<file path="src/rtl/parking_pkg.sv">
// Shared types and constants for the parking lot gate controllers.
package parking_pkg;
    localparam int CODE_W = 4;
    localparam logic [CODE_W-1:0] EXIT_CODE_DEF = 4'b1001;

    typedef enum logic [2:0] {
        IDLE,
        WAIT_TICKET,
        CHECK,
        OPEN,
        PASSING,
        DENY
    } exit_state_e;
endpackage

</file>
<file path="src/rtl/parking_tick_gen.sv">
// Human-scale tick prescaler: one-cycle tick every TICK_DIV clk cycles, restartable.
module parking_tick_gen #(
    parameter int TICK_DIV = 25_000_000
) (
    input  logic clk,
    input  logic reset_n,
    input  logic restart,
    output logic tick
);
    localparam int W = $clog2(TICK_DIV);

    logic [W-1:0] cnt_q, cnt_d;

    assign tick = (cnt_q == W'(TICK_DIV - 1));

    always_comb begin
        cnt_d = cnt_q + 1'b1;
        if (restart || tick) cnt_d = '0;
    end

    always_ff @(posedge clk or negedge reset_n) begin
        if (!reset_n) cnt_q <= '0;
        else          cnt_q <= cnt_d;
    end
endmodule

</file>
<file path="src/rtl/parking_exit_gate.sv">
// Exit gate controller: ticket check, timeout/deny, barrier, LEDs and lot occupancy.
// Optional PARKING_EXIT_OVERRIDE_EN adds the attendant_open override input.
module parking_exit_gate
    import parking_pkg::*;
#(
    parameter int                TICK_DIV      = 25_000_000,
    parameter int                TIMEOUT_TICKS = 30,
    parameter int                DENY_TICKS    = 8,
    parameter int                CAPACITY      = 16,
    parameter int                CNT_W         = 5,
    parameter logic [CODE_W-1:0] EXIT_CODE     = EXIT_CODE_DEF
) (
    input  logic              clk,
    input  logic              reset_n,
    input  logic              car_entered,
    input  logic              sensor_exit_in,
    input  logic              sensor_exit_out,
    input  logic              ticket_valid,
    input  logic [CODE_W-1:0] ticket_code,
`ifdef PARKING_EXIT_OVERRIDE_EN
    input  logic              attendant_open,
`endif
    output logic              ticket_ready,
    output logic              gate_open,
    output logic              GREEN_LED,
    output logic              RED_LED,
    output logic [CNT_W-1:0]  occupancy,
    output logic              lot_full,
    output logic              lot_empty,
    output logic              err_underflow
);
    localparam int TMAX = (TIMEOUT_TICKS > DENY_TICKS) ? TIMEOUT_TICKS : DENY_TICKS;
    localparam int TW   = $clog2(TMAX + 1);

    exit_state_e       state_q, state_d;
    logic [TW-1:0]     tcnt_q, tcnt_d;
    logic [CODE_W-1:0] code_q, code_d;
    logic              gate_q, gate_d, green_q, green_d, red_q, red_d;
    logic [CNT_W-1:0]  occ_q, occ_d;
    logic              err_q, err_d;
    logic              tick, restart, accept, exit_done;

    // The prescaler phase realigns on every state change so timeouts count from entry.
    assign restart = (state_d != state_q);

    parking_tick_gen #(.TICK_DIV(TICK_DIV)) u_tick (
        .clk     (clk),
        .reset_n (reset_n),
        .restart (restart),
        .tick    (tick)
    );

    assign ticket_ready = (state_q == WAIT_TICKET);
    assign accept       = ticket_valid && ticket_ready;
    assign exit_done    = (state_q == PASSING) && !sensor_exit_out;

    always_comb begin
        state_d = state_q;
        tcnt_d  = tcnt_q;
        code_d  = code_q;
        red_d   = red_q;
        case (state_q)
            IDLE:        if (sensor_exit_in) state_d = WAIT_TICKET;
            WAIT_TICKET: begin
                if (accept) begin
                    code_d  = ticket_code;
                    state_d = CHECK;
                end else if (tick && tcnt_q == TW'(TIMEOUT_TICKS - 1)) begin
                    state_d = DENY;
                end else if (!sensor_exit_in) begin
                    state_d = IDLE;
                end else if (tick) begin
                    tcnt_d = tcnt_q + 1'b1;
                end
            end
            CHECK:       state_d = (code_q == EXIT_CODE) ? OPEN : DENY;
            OPEN:        if (sensor_exit_out) state_d = PASSING;
            PASSING:     if (!sensor_exit_out) state_d = IDLE;
            DENY: begin
                if (tick) begin
                    if (tcnt_q == TW'(DENY_TICKS - 1)) begin
                        state_d = IDLE;
                    end else begin
                        tcnt_d = tcnt_q + 1'b1;
                        red_d  = ~red_q;
                    end
                end
            end
            default:     state_d = IDLE;
        endcase
`ifdef PARKING_EXIT_OVERRIDE_EN
        if (attendant_open && (state_q == WAIT_TICKET || state_q == DENY)) state_d = OPEN;
`endif
        if (state_d != state_q) tcnt_d = '0;

        gate_d  = (state_d == OPEN) || (state_d == PASSING);
        green_d = gate_d;
        if (state_d == WAIT_TICKET || (state_d == DENY && state_q != DENY)) red_d = 1'b1;
        else if (state_d != DENY)                                          red_d = 1'b0;
    end

    // Entry and exit in the same cycle cancel, including at zero.
    always_comb begin
        occ_d = occ_q;
        err_d = err_q;
        case ({car_entered, exit_done})
            2'b10: if (occ_q != CNT_W'(CAPACITY)) occ_d = occ_q + 1'b1;
            2'b01: begin
                if (occ_q == '0) err_d = 1'b1;
                else             occ_d = occ_q - 1'b1;
            end
            default: ;
        endcase
    end

    always_ff @(posedge clk or negedge reset_n) begin
        if (!reset_n) begin
            state_q <= IDLE;
            tcnt_q  <= '0;
            code_q  <= '0;
            gate_q  <= 1'b0;
            green_q <= 1'b0;
            red_q   <= 1'b0;
            occ_q   <= '0;
            err_q   <= 1'b0;
        end else begin
            state_q <= state_d;
            tcnt_q  <= tcnt_d;
            code_q  <= code_d;
            gate_q  <= gate_d;
            green_q <= green_d;
            red_q   <= red_d;
            occ_q   <= occ_d;
            err_q   <= err_d;
        end
    end

    assign gate_open     = gate_q;
    assign GREEN_LED     = green_q;
    assign RED_LED       = red_q;
    assign occupancy     = occ_q;
    assign err_underflow = err_q;
    assign lot_full      = (occ_q == CNT_W'(CAPACITY));
    assign lot_empty     = (occ_q == '0);
endmodule

</file>
<file path="config.mk">
export PLATFORM = asap7
export DESIGN_NAME = parking_exit_gate
export DESIGN_NICKNAME = d
export VERILOG_FILES = /design/src/rtl/parking_pkg.sv /design/src/rtl/parking_tick_gen.sv /design/src/rtl/parking_exit_gate.sv
export SDC_FILE = /design/constraint.sdc
export NUM_CORES = 1
export LEC_CHECK = 0
export BUFFER_PORTS_ARGS = -buffer_cell BUFx2_ASAP7_75t_R
export CAP_MARGIN = 20
export CORE_ASPECT_RATIO = 0.6
export CORE_MARGIN = 1
export CORE_UTILIZATION = 30
export CORNER = BC
export CTS_CLUSTER_DIAMETER = 30
export DETAILED_ROUTE_END_ITERATION = 8
export MAX_ROUTING_LAYER = M5
export PLACE_DENSITY = 0.54
export SLEW_MARGIN = 20
export SYNTH_ARGS = -nofsm -noshare
export SYNTH_HDL_FRONTEND = slang
export SYNTH_SLANG_ARGS = --single-unit
export TNS_END_PERCENT = 5
</file>
<file path="constraint.sdc">
# times in ps, capacitances in fF
create_clock -name clk -period 392 [get_ports clk]
set_clock_uncertainty 5 [all_clocks]
set_input_delay 98 -clock clk [delete_from_list [all_inputs] [get_ports clk]]
set_output_delay 98 -clock clk [all_outputs]
set_load 0.5 [all_outputs]
</file>
After elaboration in Yosys (flattened, before gate mapping) --
Index checks and enable logic that the tools add are counted.
Word-level totals: bits in registers 45, bits in latches 0, bits in writable memories 0, memory bits (read-only) 0, input port bits 10, word-level logic and storage cells 88, memories 0
Operators by class: $add $sub $neg 4, multipliers 0, divide/modulo/power cells 0, order comparisons 0, eq/ne operators 29, shifts and indexed selects 0, multiplexer cells 27, bitwise logic cells 1, reduce and logical (&&, ||, !) cells 19
Operator list (count):
- 2-to-1 mux 5 bit | 9
- 2-to-1 mux 3 bit | 9
- adder 25 x 1 -> 25 bit, second input constant | 1
- equality test 25 bit, second input constant | 1
- 2-to-1 mux 25 bit | 1
- one-hot mux 5 bit (2 select lines) | 2
- one-hot mux 3 bit (6 select lines) | 1
- equality test 3 bit, second input constant | 4
- != test 3 bit, second input constant | 4
- adder 5 x 1 -> 5 bit, second input constant | 2
- equality test 5 bit, second input constant | 2
- equality test 3 x 2 -> 1 bit, second input constant | 3
- != test 3 x 2 -> 1 bit, second input constant | 3
- nonzero test 3 bit | 3
- AND reduction 7 bit | 1
- equality test 3 x 1 -> 1 bit, second input constant | 2
- != test 3 x 1 -> 1 bit, second input constant | 2
- AND reduction 3 bit | 2
- equality test 5 x 3 -> 1 bit, second input constant | 1
- zero test 5 bit | 1
- 2-to-1 mux 1 bit | 5
- != test 5 bit, second input constant | 1
- subtractor 5 x 1 -> 5 bit, second input constant | 1
- equality test 4 bit, second input constant | 1
- 11 further kinds | 18

Longest topological paths before layout --
Gate-level depths: netlist of run 1.
depth in word-level cells 10, depth in mapped cells 11, gate-level depth less buffers 9

Cells and area by module --
A second synthesis of run 1 with hierarchy kept.
Unflattened totals: cell total of the unflattened synthesis 271, area total of the unflattened synthesis 39.847 um^2
Modules (own cells, without submodules):
- parking_exit_gate | instances 1, cells an instance 151, area an instance 20.733 um^2, sequential area each 7.582 um^2
- parking_tick_gen | instances 1, cells an instance 120, area an instance 19.114 um^2, sequential area each 9.477 um^2

Least setup slack after synthesis of run 1 --
OpenSTA, ideal clock, no wires.
path kind register -> register, start reg u_tick.cnt_q[0], end reg u_tick.cnt_q[24], library setup time 14.9 ps, arrival time 284.3 ps, data required time 372.1 ps, path slack 87.8 ps, stages on the path, launching flop included 10, buffers on the path 2, period minus slack after synthesis 304.2 ps, cells stage by stage DFFASRHQNx1 > OR5x1 > OR4x1 > OR2x2 > BUFx3 > OR3x1 > BUFx3 > OR3x1 > XOR2x2 > AND4x2
Between the ends: word-level cells in the longest chain between the ends 8, elaborated cells on any way between the ends 10
Ends and longest elaborated chain:
- start, declared | RTL line parking_tick_gen.sv:12 | logic [W-1:0] cnt_q, cnt_d;
- start signal, assigned | RTL line parking_tick_gen.sv:23 | else cnt_q <= cnt_d;
- equality test 25 bit | RTL line parking_tick_gen.sv:14 | assign tick = (cnt_q == W'(TICK_DIV - 1));
- logical AND 1 bit | RTL line parking_exit_gate.sv:68 | end else if (tick && tcnt_q == TW'(TIMEOUT_TICKS - 1)) begin
- 2-to-1 mux 3 bit | RTL line parking_exit_gate.sv:68
- 2-to-1 mux 3 bit | RTL line parking_exit_gate.sv:65 | if (accept) begin
- one-hot mux 3 bit (6 select lines) | RTL line parking_exit_gate.sv:62 | case (state_q)
- != test 3 bit | RTL line parking_exit_gate.sv:44 | assign restart = (state_d != state_q);
- logical OR 1 bit | RTL line parking_tick_gen.sv:18 | if (restart || tick) cnt_d = '0;
- 2-to-1 mux 25 bit (*) | RTL line parking_tick_gen.sv:18
- via u_tick.cnt_d[24] | RTL line parking_tick_gen.sv:12
The timed path passes the listed nets; every way through them passes the cells marked *. A chain may end at the register's enable or synchronous reset.

Final worst setup path of run 1 --
start reg u_tick.cnt_q[0], end reg u_tick.cnt_q[24]
Between the ends: word-level cells in the longest chain between the ends 8, elaborated cells on any way between the ends 10
Ends and longest elaborated chain:
- equality test 25 bit (*) | RTL line parking_tick_gen.sv:14
- logical AND 1 bit | RTL line parking_exit_gate.sv:68
- 2-to-1 mux 3 bit | RTL line parking_exit_gate.sv:68
- 2-to-1 mux 3 bit | RTL line parking_exit_gate.sv:65
- one-hot mux 3 bit (6 select lines) (*) | RTL line parking_exit_gate.sv:62
- via state_d[0] | RTL line parking_exit_gate.sv:35 | exit_state_e state_q, state_d;
- != test 3 bit (*) | RTL line parking_exit_gate.sv:44
- logical OR 1 bit (*) | RTL line parking_tick_gen.sv:18
- 2-to-1 mux 25 bit (*) | RTL line parking_tick_gen.sv:18
- via u_tick.cnt_d[24] | RTL line parking_tick_gen.sv:12
Marks and branches as above.

==> results of run 1 <==
## area by class of cell
class	count	area, µm²	area share [%]
clock buffers	7	0.758	1.80
repair buffers	23	1.76	4.20
flip-flops and latches	45	17.1	40.6
multi-input cells	167	17.8	42.3
inverters	20	0.889	2.12
well taps	62	1.81	4.30
tie cells	45	1.97	4.68
## state kept, by name (all words and copies together), names as in the netlist
register and count:
RED_LED 1, GREEN_LED 1, tcnt_q 5, u_tick.cnt_q 25
code_q 4, err_underflow 1, state_q 3, occupancy 5
## synth_stat cells (6+ instances only)
library cell,instances
OR4x1,12
OR3x1,14
AND3x1,19
AND4x1,20
XOR2x2,11
NAND2x1,27
DFFASRHQNx1,45
OA21x2,11
OAI21x1,11
INVx1,19
AO21x1,6
BUFx2,9
## logic make-up after synthesis
group,after synthesis,share of synthesized area (%)
AND/OR/NAND/NOR,114,29.4
flip-flops,45,45.9
buffers and inverters,35,6.12
AO/OA/AOI/OAI,34,10.0
XOR/XNOR,17,7.38
adder cells (fa/ha/maj),2,1.10
other,1,0.118
## worst min-delay path by stage
stage / start / to / slack [ps] / cells past startpoint
4_1_cts: err_underflow / err_underflow / 42 / 2
3_5_place_dp: err_underflow / err_underflow / 41 / 2
5_1_grt: err_underflow / err_underflow / 42 / 2
2_1_floorplan: err_underflow / err_underflow / 40 / 2
3_3_place_gp: err_underflow / err_underflow / 41 / 2
6_report: err_underflow / err_underflow / 41 / 2
## metal layers
metal	track usage, %	vias to the layer above	share of wire (%)	wire length [µm]
M2	13.0	1475	48	323
M7	-	-	0	0
M3	7.41	117	41	277
M4	1.98	31	6.7	45
M5	1.55	0	3.3	22
M6	-	0	0	0
M1	-	940	-	-
## worst min-delay path, delay by kind of cell, from the launching register on
kind	cells	cell delay, ps
DFF	1	40
AOI/OAI and AO/OA	1	13
buffers and inverters	1	7
## cell usage in the layout (no fill, tap or decap), types with 6 or more instances in the layout
cell type	instances
DFFASRHQNx1	45
TIEHIx1	45
NAND2x1	27
BUFx2	22
AND4x1	20
INVx1	19
AND3x1	19
OR3x1	14
OR4x1	12
OA21x2	11
OAI21x1	11
XOR2x2	11
AO21x1	6
## power breakdown
part	internal [mW]	leakage (nW)	switching, mW
clock network	0.0455	0.576	0.0550
registers	0.168	4.74	0.0372
logic	0.128	13.8	0.181
## metrics by stage
stage               hold slack (ps)  cell area, µm²  total power [mW]  setup WS [ps]
floorplan                      39.9            39.1             0.502           87.8
global placement               41.1            41.3             0.517           60.3
detailed placement             41.5            41.3             0.516           58.2
CTS                            41.8            42.0             0.616           55.7
global route                   42.2            42.0             0.639           40.4
finish                         41.4            42.0             0.614           51.4
==> metrics.txt, run 1 <==
Die H 10.6 µm; clock slew at reported path FFs 18 ps; Yosys cell types 31; worst path required time 417 ps; Crit Path Class flip-flop to flip-flop; residual DRC count 0; ys flop type DFFASRHQNx1; fin util 35.1%; largest net degree at the start of global routing 46; Antenna Cells 0; Fill cells 573; All-Layer GR Usage 6.29%; min Tclk post-route 341 ps; leading area contributor after synthesis DFFASRHQNx1; Clk Latency, worst-skew pair 43 ps; Vias per Instance 6.95; cts bufs inserted 5; nets@finish 319; Synth Register Bits 45; Placed Cells 362; boundary pin count 22; Worst setup SP type flip-flop; total global routing overflow 0; synth top area cells DFFASRHQNx1 46%, NAND2x1 6.4%, AND4x1 5.5%; Post-Syn Area 37.2 µm²; Cell Pwr Density 14600 nW/µm²; RSZ-0062 raised after global routing false; Async SR Flop Fraction 100%; cts hold-fix bufs 0; # clock sinks 45; wire per inst 1.81 µm; area delta synth->final 13.1%; reg2reg setup slack 51 ps; worst setup path end u_tick.cnt_q[24]; status completed; DP HPWL 467 µm; fin. max-slew vios 0; share of cells above drive strength 1 23.5%; Worst Tran Pin Value 166 ps; PostCTS Resize Cnt 0; maximum capacitance violations 0; CP max FO 30; reg2reg start u_tick.cnt_q[0]; period utilization 86.9%; number of DRC violations after detailed-routing iteration 0 66; Post-Layout Cell Count 369; Buffers on Ports 21; FMAX 2.94 GHz; Pre-Repair DR Iteration Count 4; GPL Wtd Cong 0.584; Crit path depth 6; number of core rows 31; reg2reg path depth 6; Die Span X 16.4 µm; post-route ant nets 0; setup bufs post-CTS 0; post-synthesis sequential area ratio 45.9%; synth warn 1; slew margin rel. 48.1%; CTS tree done; Mean Syn Cell Area 0.150 µm²; CP top delay family simple AND/OR/NAND/NOR gates; CP Cell Sequence OR5x1, OR4x1, OR3x2, NAND3x2, XNOR2x1, AND4x2; LEAKAGE 19.1 nW; Core ar. 120 µm²; slowest stage delay, CP 68 ps; final wirelength 668 µm; Synth Instances 248; Initial Util 31.0%; via count 2563; number of global-route vias before repair 2236; reg2reg end u_tick.cnt_q[24]; worst path arrival time 366 ps; Worst VDD drop 0.00524 V; CTS Buffer Depth 2; first-pass GRT wire length 1080 µm; Die Area 174 µm²; Worst setup EP type flip-flop; H-tree depth 2; area share of the largest cell type after synthesis 45.9%; final setup fails 0; worst setup path start u_tick.cnt_q[0]; final hold violations 0; critical path's slowest cell XNOR2x1; CP bufs+invs 0; clk root buf BUFx4; TNS Setup 0 ps; Hold WC Path Type flip-flop to flip-flop
No activity file was read; power rests on OpenSTA's default activity.
==> run 2, diff against run 1 <==
--- a/config.mk
+++ b/config.mk
@@ -11,6 +11,7 @@
 export CORE_MARGIN = 1
 export CORE_UTILIZATION = 30
 export CORNER = BC
+export CTS_BUF_LIST = BUFx8_ASAP7_75t_R
 export CTS_CLUSTER_DIAMETER = 30
 export DETAILED_ROUTE_END_ITERATION = 8
 export MAX_ROUTING_LAYER = M5
==> metrics.txt, run 2 (synthesis gave the netlist of run 1 again) <==
status completed; CTS Buffer Depth 2; residual DRC count 0; TNS Setup 0 ps; FMAX 2.91 GHz; worst path required time 411 ps; clock slew at reported path FFs 12 ps; Die H 10.6 µm; final wirelength 668 µm; Pre-Repair DR Iteration Count 4; min Tclk post-route 344 ps; slew margin rel. 49.2%; nets@finish 319; Hold WC Path Type flip-flop to flip-flop; All-Layer GR Usage 6.27%; DP HPWL 467 µm; worst path arrival time 362 ps; maximum capacitance violations 0; via count 2539; RSZ-0062 raised after global routing false; Clk Latency, worst-skew pair 37 ps; cts bufs inserted 5; Largest register FFs 25; Cell Pwr Density 15200 nW/µm²; number of global-route vias before repair 2236; Worst Tran Pin Value 163 ps; final setup fails 0; Initial Util 31.0%; CP max FO 30; commonest non-fill, non-tap cells in the layout 45 x DFFASRHQNx1, 45 x TIEHIx1, 27 x NAND2x1; Core ar. 120 µm²; boundary pin count 22; clk root buf BUFx8; number of DRC violations after detailed-routing iteration 0 66; post-route ant nets 0; GPL Wtd Cong 0.584; Worst setup EP type flip-flop; number of core rows 31; Worst VDD drop 0.00555 V; wire per inst 1.81 µm; M4 wire length 46 µm; cts hold-fix bufs 0; Fill cells 567; total global routing overflow 0; # clock sinks 45; final hold violations 0; Worst setup SP type flip-flop; Die Area 174 µm²; Buffers on Ports 21; period utilization 87.6%; Antenna Cells 0; share of cells above drive strength 1 23.1%; Die Span X 16.4 µm; CTS tree done; Vias per Instance 6.88; Crit Path Class flip-flop to flip-flop; area delta synth->final 14.0%; PostCTS Resize Cnt 0; LEAKAGE 19.4 nW; DRT M2 WL 323 µm; largest net degree at the start of global routing 46; H-tree depth 2; setup bufs post-CTS 0; first-pass GRT wire length 1080 µm; fin util 35.4%; M3 Wirelength 277 µm; largest register by flop count u_tick.cnt_q; fin. max-slew vios 0
==> run 2: metrics by stage <==
stage	instances	cell area (µm²)	setup slack [ps]	hold WS, ps	total power, mW
floorplan	292	39.1	87.8	39.9	0.502
global placement	362	41.3	60.3	41.1	0.517
detailed placement	362	41.3	58.2	41.5	0.516
CTS	369	42.4	56.6	41.9	0.643
global route	369	42.4	41.7	42.3	0.666
finish	369	42.4	48.4	41.5	0.642
==> run 2: critical path: stages, from the launching register on <==
cell	delay, ps
DFFASRHQNx1	54
OR5x1	52
OR4x1	42
OR3x2	36
NAND3x2	18
XNOR2x1	68
AND4x2	44
==> run 2: per-layer routing <==
layer / GRT usage (%) / vias up / part of all wire (%)
M1: - / 941 / -
M2: 13.0 / 1453 / 48
M3: 7.43 / 115 / 41
M4: 1.98 / 30 / 6.9
M5: 1.41 / 0 / 3.1
M6: - / 0 / 0
M7: - / - / 0
==> run 2: where the power goes <==
part	leakage, nW	switching (mW)	total [mW]	internal, mW
Sequential	4.74	0.0371	0.206	0.169
Clock	0.930	0.0573	0.127	0.0700
Combinational	13.8	0.181	0.309	0.128
Total	19.4	0.275	0.642	0.367
==> run 2: path summary, 6_finish.rpt <==
path | startpoint | to | slack (ps) | cells past startpoint
max | u_tick.cnt_q[0] | u_tick.cnt_q[24] | 48 | 6
min | err_underflow | err_underflow | 41 | 2
max reg2reg | u_tick.cnt_q[0] | u_tick.cnt_q[24] | 48 | 6
min reg2reg | err_underflow | err_underflow | 41 | 2
max in group asynchronous | reset_n | tcnt_q[1] | 264 | 1
min in group asynchronous | reset_n | occupancy[1] | 82 | 1
==> run 2: cell type report <==
cell class | instances | area, µm² | share of cell area (%)
Timing Repair Buffer | 23 | 1.76 | 4.16
Sequential cell | 45 | 17.1 | 40.3
Clock inverter | 1 | 0.0437 | 0.103
Clock buffer | 6 | 1.05 | 2.48
Inverter | 20 | 0.889 | 2.10
Multi-Input combinational cell | 167 | 17.8 | 42.0
Tie cell | 45 | 1.97 | 4.65
Tap cell | 62 | 1.81 | 4.27
==> run 3, diff against run 2 <==
--- a/config.mk
+++ b/config.mk
@@ -11,12 +11,11 @@
 export CORE_MARGIN = 1
 export CORE_UTILIZATION = 30
 export CORNER = BC
-export CTS_BUF_LIST = BUFx8_ASAP7_75t_R
 export CTS_CLUSTER_DIAMETER = 30
 export DETAILED_ROUTE_END_ITERATION = 8
 export MAX_ROUTING_LAYER = M5
 export PLACE_DENSITY = 0.54
-export SLEW_MARGIN = 20
+export RECOVER_POWER = 50
 export SYNTH_ARGS = -nofsm -noshare
 export SYNTH_HDL_FRONTEND = slang
 export SYNTH_SLANG_ARGS = --single-unit
==> metrics.txt, run 3 (synthesis gave the netlist of run 1 again) <==
status completed; slowest stage delay, CP 68 ps; setup bufs post-CTS 0; Initial Util 31.0%; largest net degree at the start of global routing 46; Crit Path Class flip-flop to flip-flop; Die H 10.6 µm; PostCTS Resize Cnt 0; fin. max-slew vios 0; min Tclk post-route 341 ps; final hold violations 0; CTS tree done; first-pass GRT wire length 1080 µm; area delta synth->final 13.1%; commonest non-fill, non-tap cells in the layout 45 x DFFASRHQNx1, 45 x TIEHIx1, 27 x NAND2x1; nets@finish 319; boundary pin count 22; final setup fails 0; TNS Setup 0 ps; Clk Latency, worst-skew pair 43 ps; final total power 0.614 mW; FMAX 2.93 GHz; clock slew at reported path FFs 18 ps; fin util 35.1%; RSZ-0062 raised after global routing false; Largest register FFs 25; clk root buf BUFx4; wire per inst 1.81 µm; cts bufs inserted 5; Hold WC Path Type flip-flop to flip-flop; M3 Wirelength 277 µm; CP Cell Sequence OR5x1, OR4x1, OR3x2, NAND3x2, XNOR2x1, AND4x2; total global routing overflow 0; CTS Buffer Depth 2; Core ar. 120 µm²; Placed Cells 362; DP HPWL 467 µm; Die Span X 16.4 µm; number of core rows 31; critical path's slowest cell XNOR2x1; Post-Layout Cell Count 369; Worst VDD drop 0.00522 V; largest register by flop count u_tick.cnt_q; # clock sinks 45; post-route ant nets 0; Buffers on Ports 21; H-tree depth 2; Pre-Repair DR Iteration Count 4; cts hold-fix bufs 0; Die Area 174 µm²; final wirelength 668 µm; Vias per Instance 6.95; M4 wire length 45 µm; worst path arrival time 366 ps; Worst Tran Pin Value 166 ps; worst path required time 417 ps; Worst setup EP type flip-flop; LEAKAGE 19.1 nW; Cell Pwr Density 14600 nW/µm²; CP max FO 30; via count 2563; Antenna Cells 0; GPL Wtd Cong 0.584; number of DRC violations after detailed-routing iteration 0 66; share of cells above drive strength 1 23.1%; maximum capacitance violations 0; slew margin rel. 48.1%; All-Layer GR Usage 6.29%; residual DRC count 0; number of global-route vias before repair 2236; period utilization 86.9%; DRT M2 WL 323 µm; Worst setup SP type flip-flop; Fill cells 574
[run 3: cell count changes in the layout (fill, tap and decap cells not counted), sizes merged]
cell and change:
BUF +1, INV -1
[run 3: metrics by stage]
stage          hold WS, ps  worst slack (ps)  instance area, µm²
2_1_floorplan         39.9              87.8                39.1
3_3_place_gp          41.1              60.3                41.3
3_5_place_dp          41.5              58.2                41.3
4_1_cts               41.8              55.7                42.0
5_1_grt               42.2              40.3                42.0
6_report              41.4              51.3                42.0
[run 3: critical path, delay by kind of cell (launching register included)]
family        cells  cell delay (ps)
flops             1               56
simple gates      5              190
xor+xnor          1               68
[run 3: path summary, 6_finish.rpt]
| path | endpoint | slack [ps] | from | depth (start not counted) |
|---|---|---|---|---|
| hold / removal | err_underflow | 41 | err_underflow | 2 |
| setup reg to reg | u_tick.cnt_q[24] | 51 | u_tick.cnt_q[0] | 6 |
| hold reg to reg | err_underflow | 41 | err_underflow | 2 |
| min in group asynchronous | occupancy[1] | 73 | reset_n | 1 |
| max in group asynchronous | tcnt_q[1] | 270 | reset_n | 1 |
| setup / recovery | u_tick.cnt_q[24] | 51 | u_tick.cnt_q[0] | 6 |
[run 3: final cells by class]
cell class	instances	area (µm²)	share of cell area, %
multi-input cells	167	17.8	42.3
flip-flops and latches	45	17.1	40.6
tie cells	45	1.97	4.68
well taps	62	1.81	4.30
repair buffers	23	1.76	4.20
inverters	20	0.875	2.08
clock buffers	7	0.758	1.80
[run 3: where the power goes]
group	switching (mW)	leakage [nW]	internal, mW
sequential	0.0367	4.74	0.168
clock	0.0550	0.576	0.0455
combinational	0.181	13.8	0.128
total	0.272	19.1	0.341
[run 3: metal layers]
layer  part of all wire (%)  track usage, %
M4                      6.7            1.98
M3                       41            7.41
M6                        0               -
M2                       48            13.0
M5                      3.3            1.55
M7                        0               -
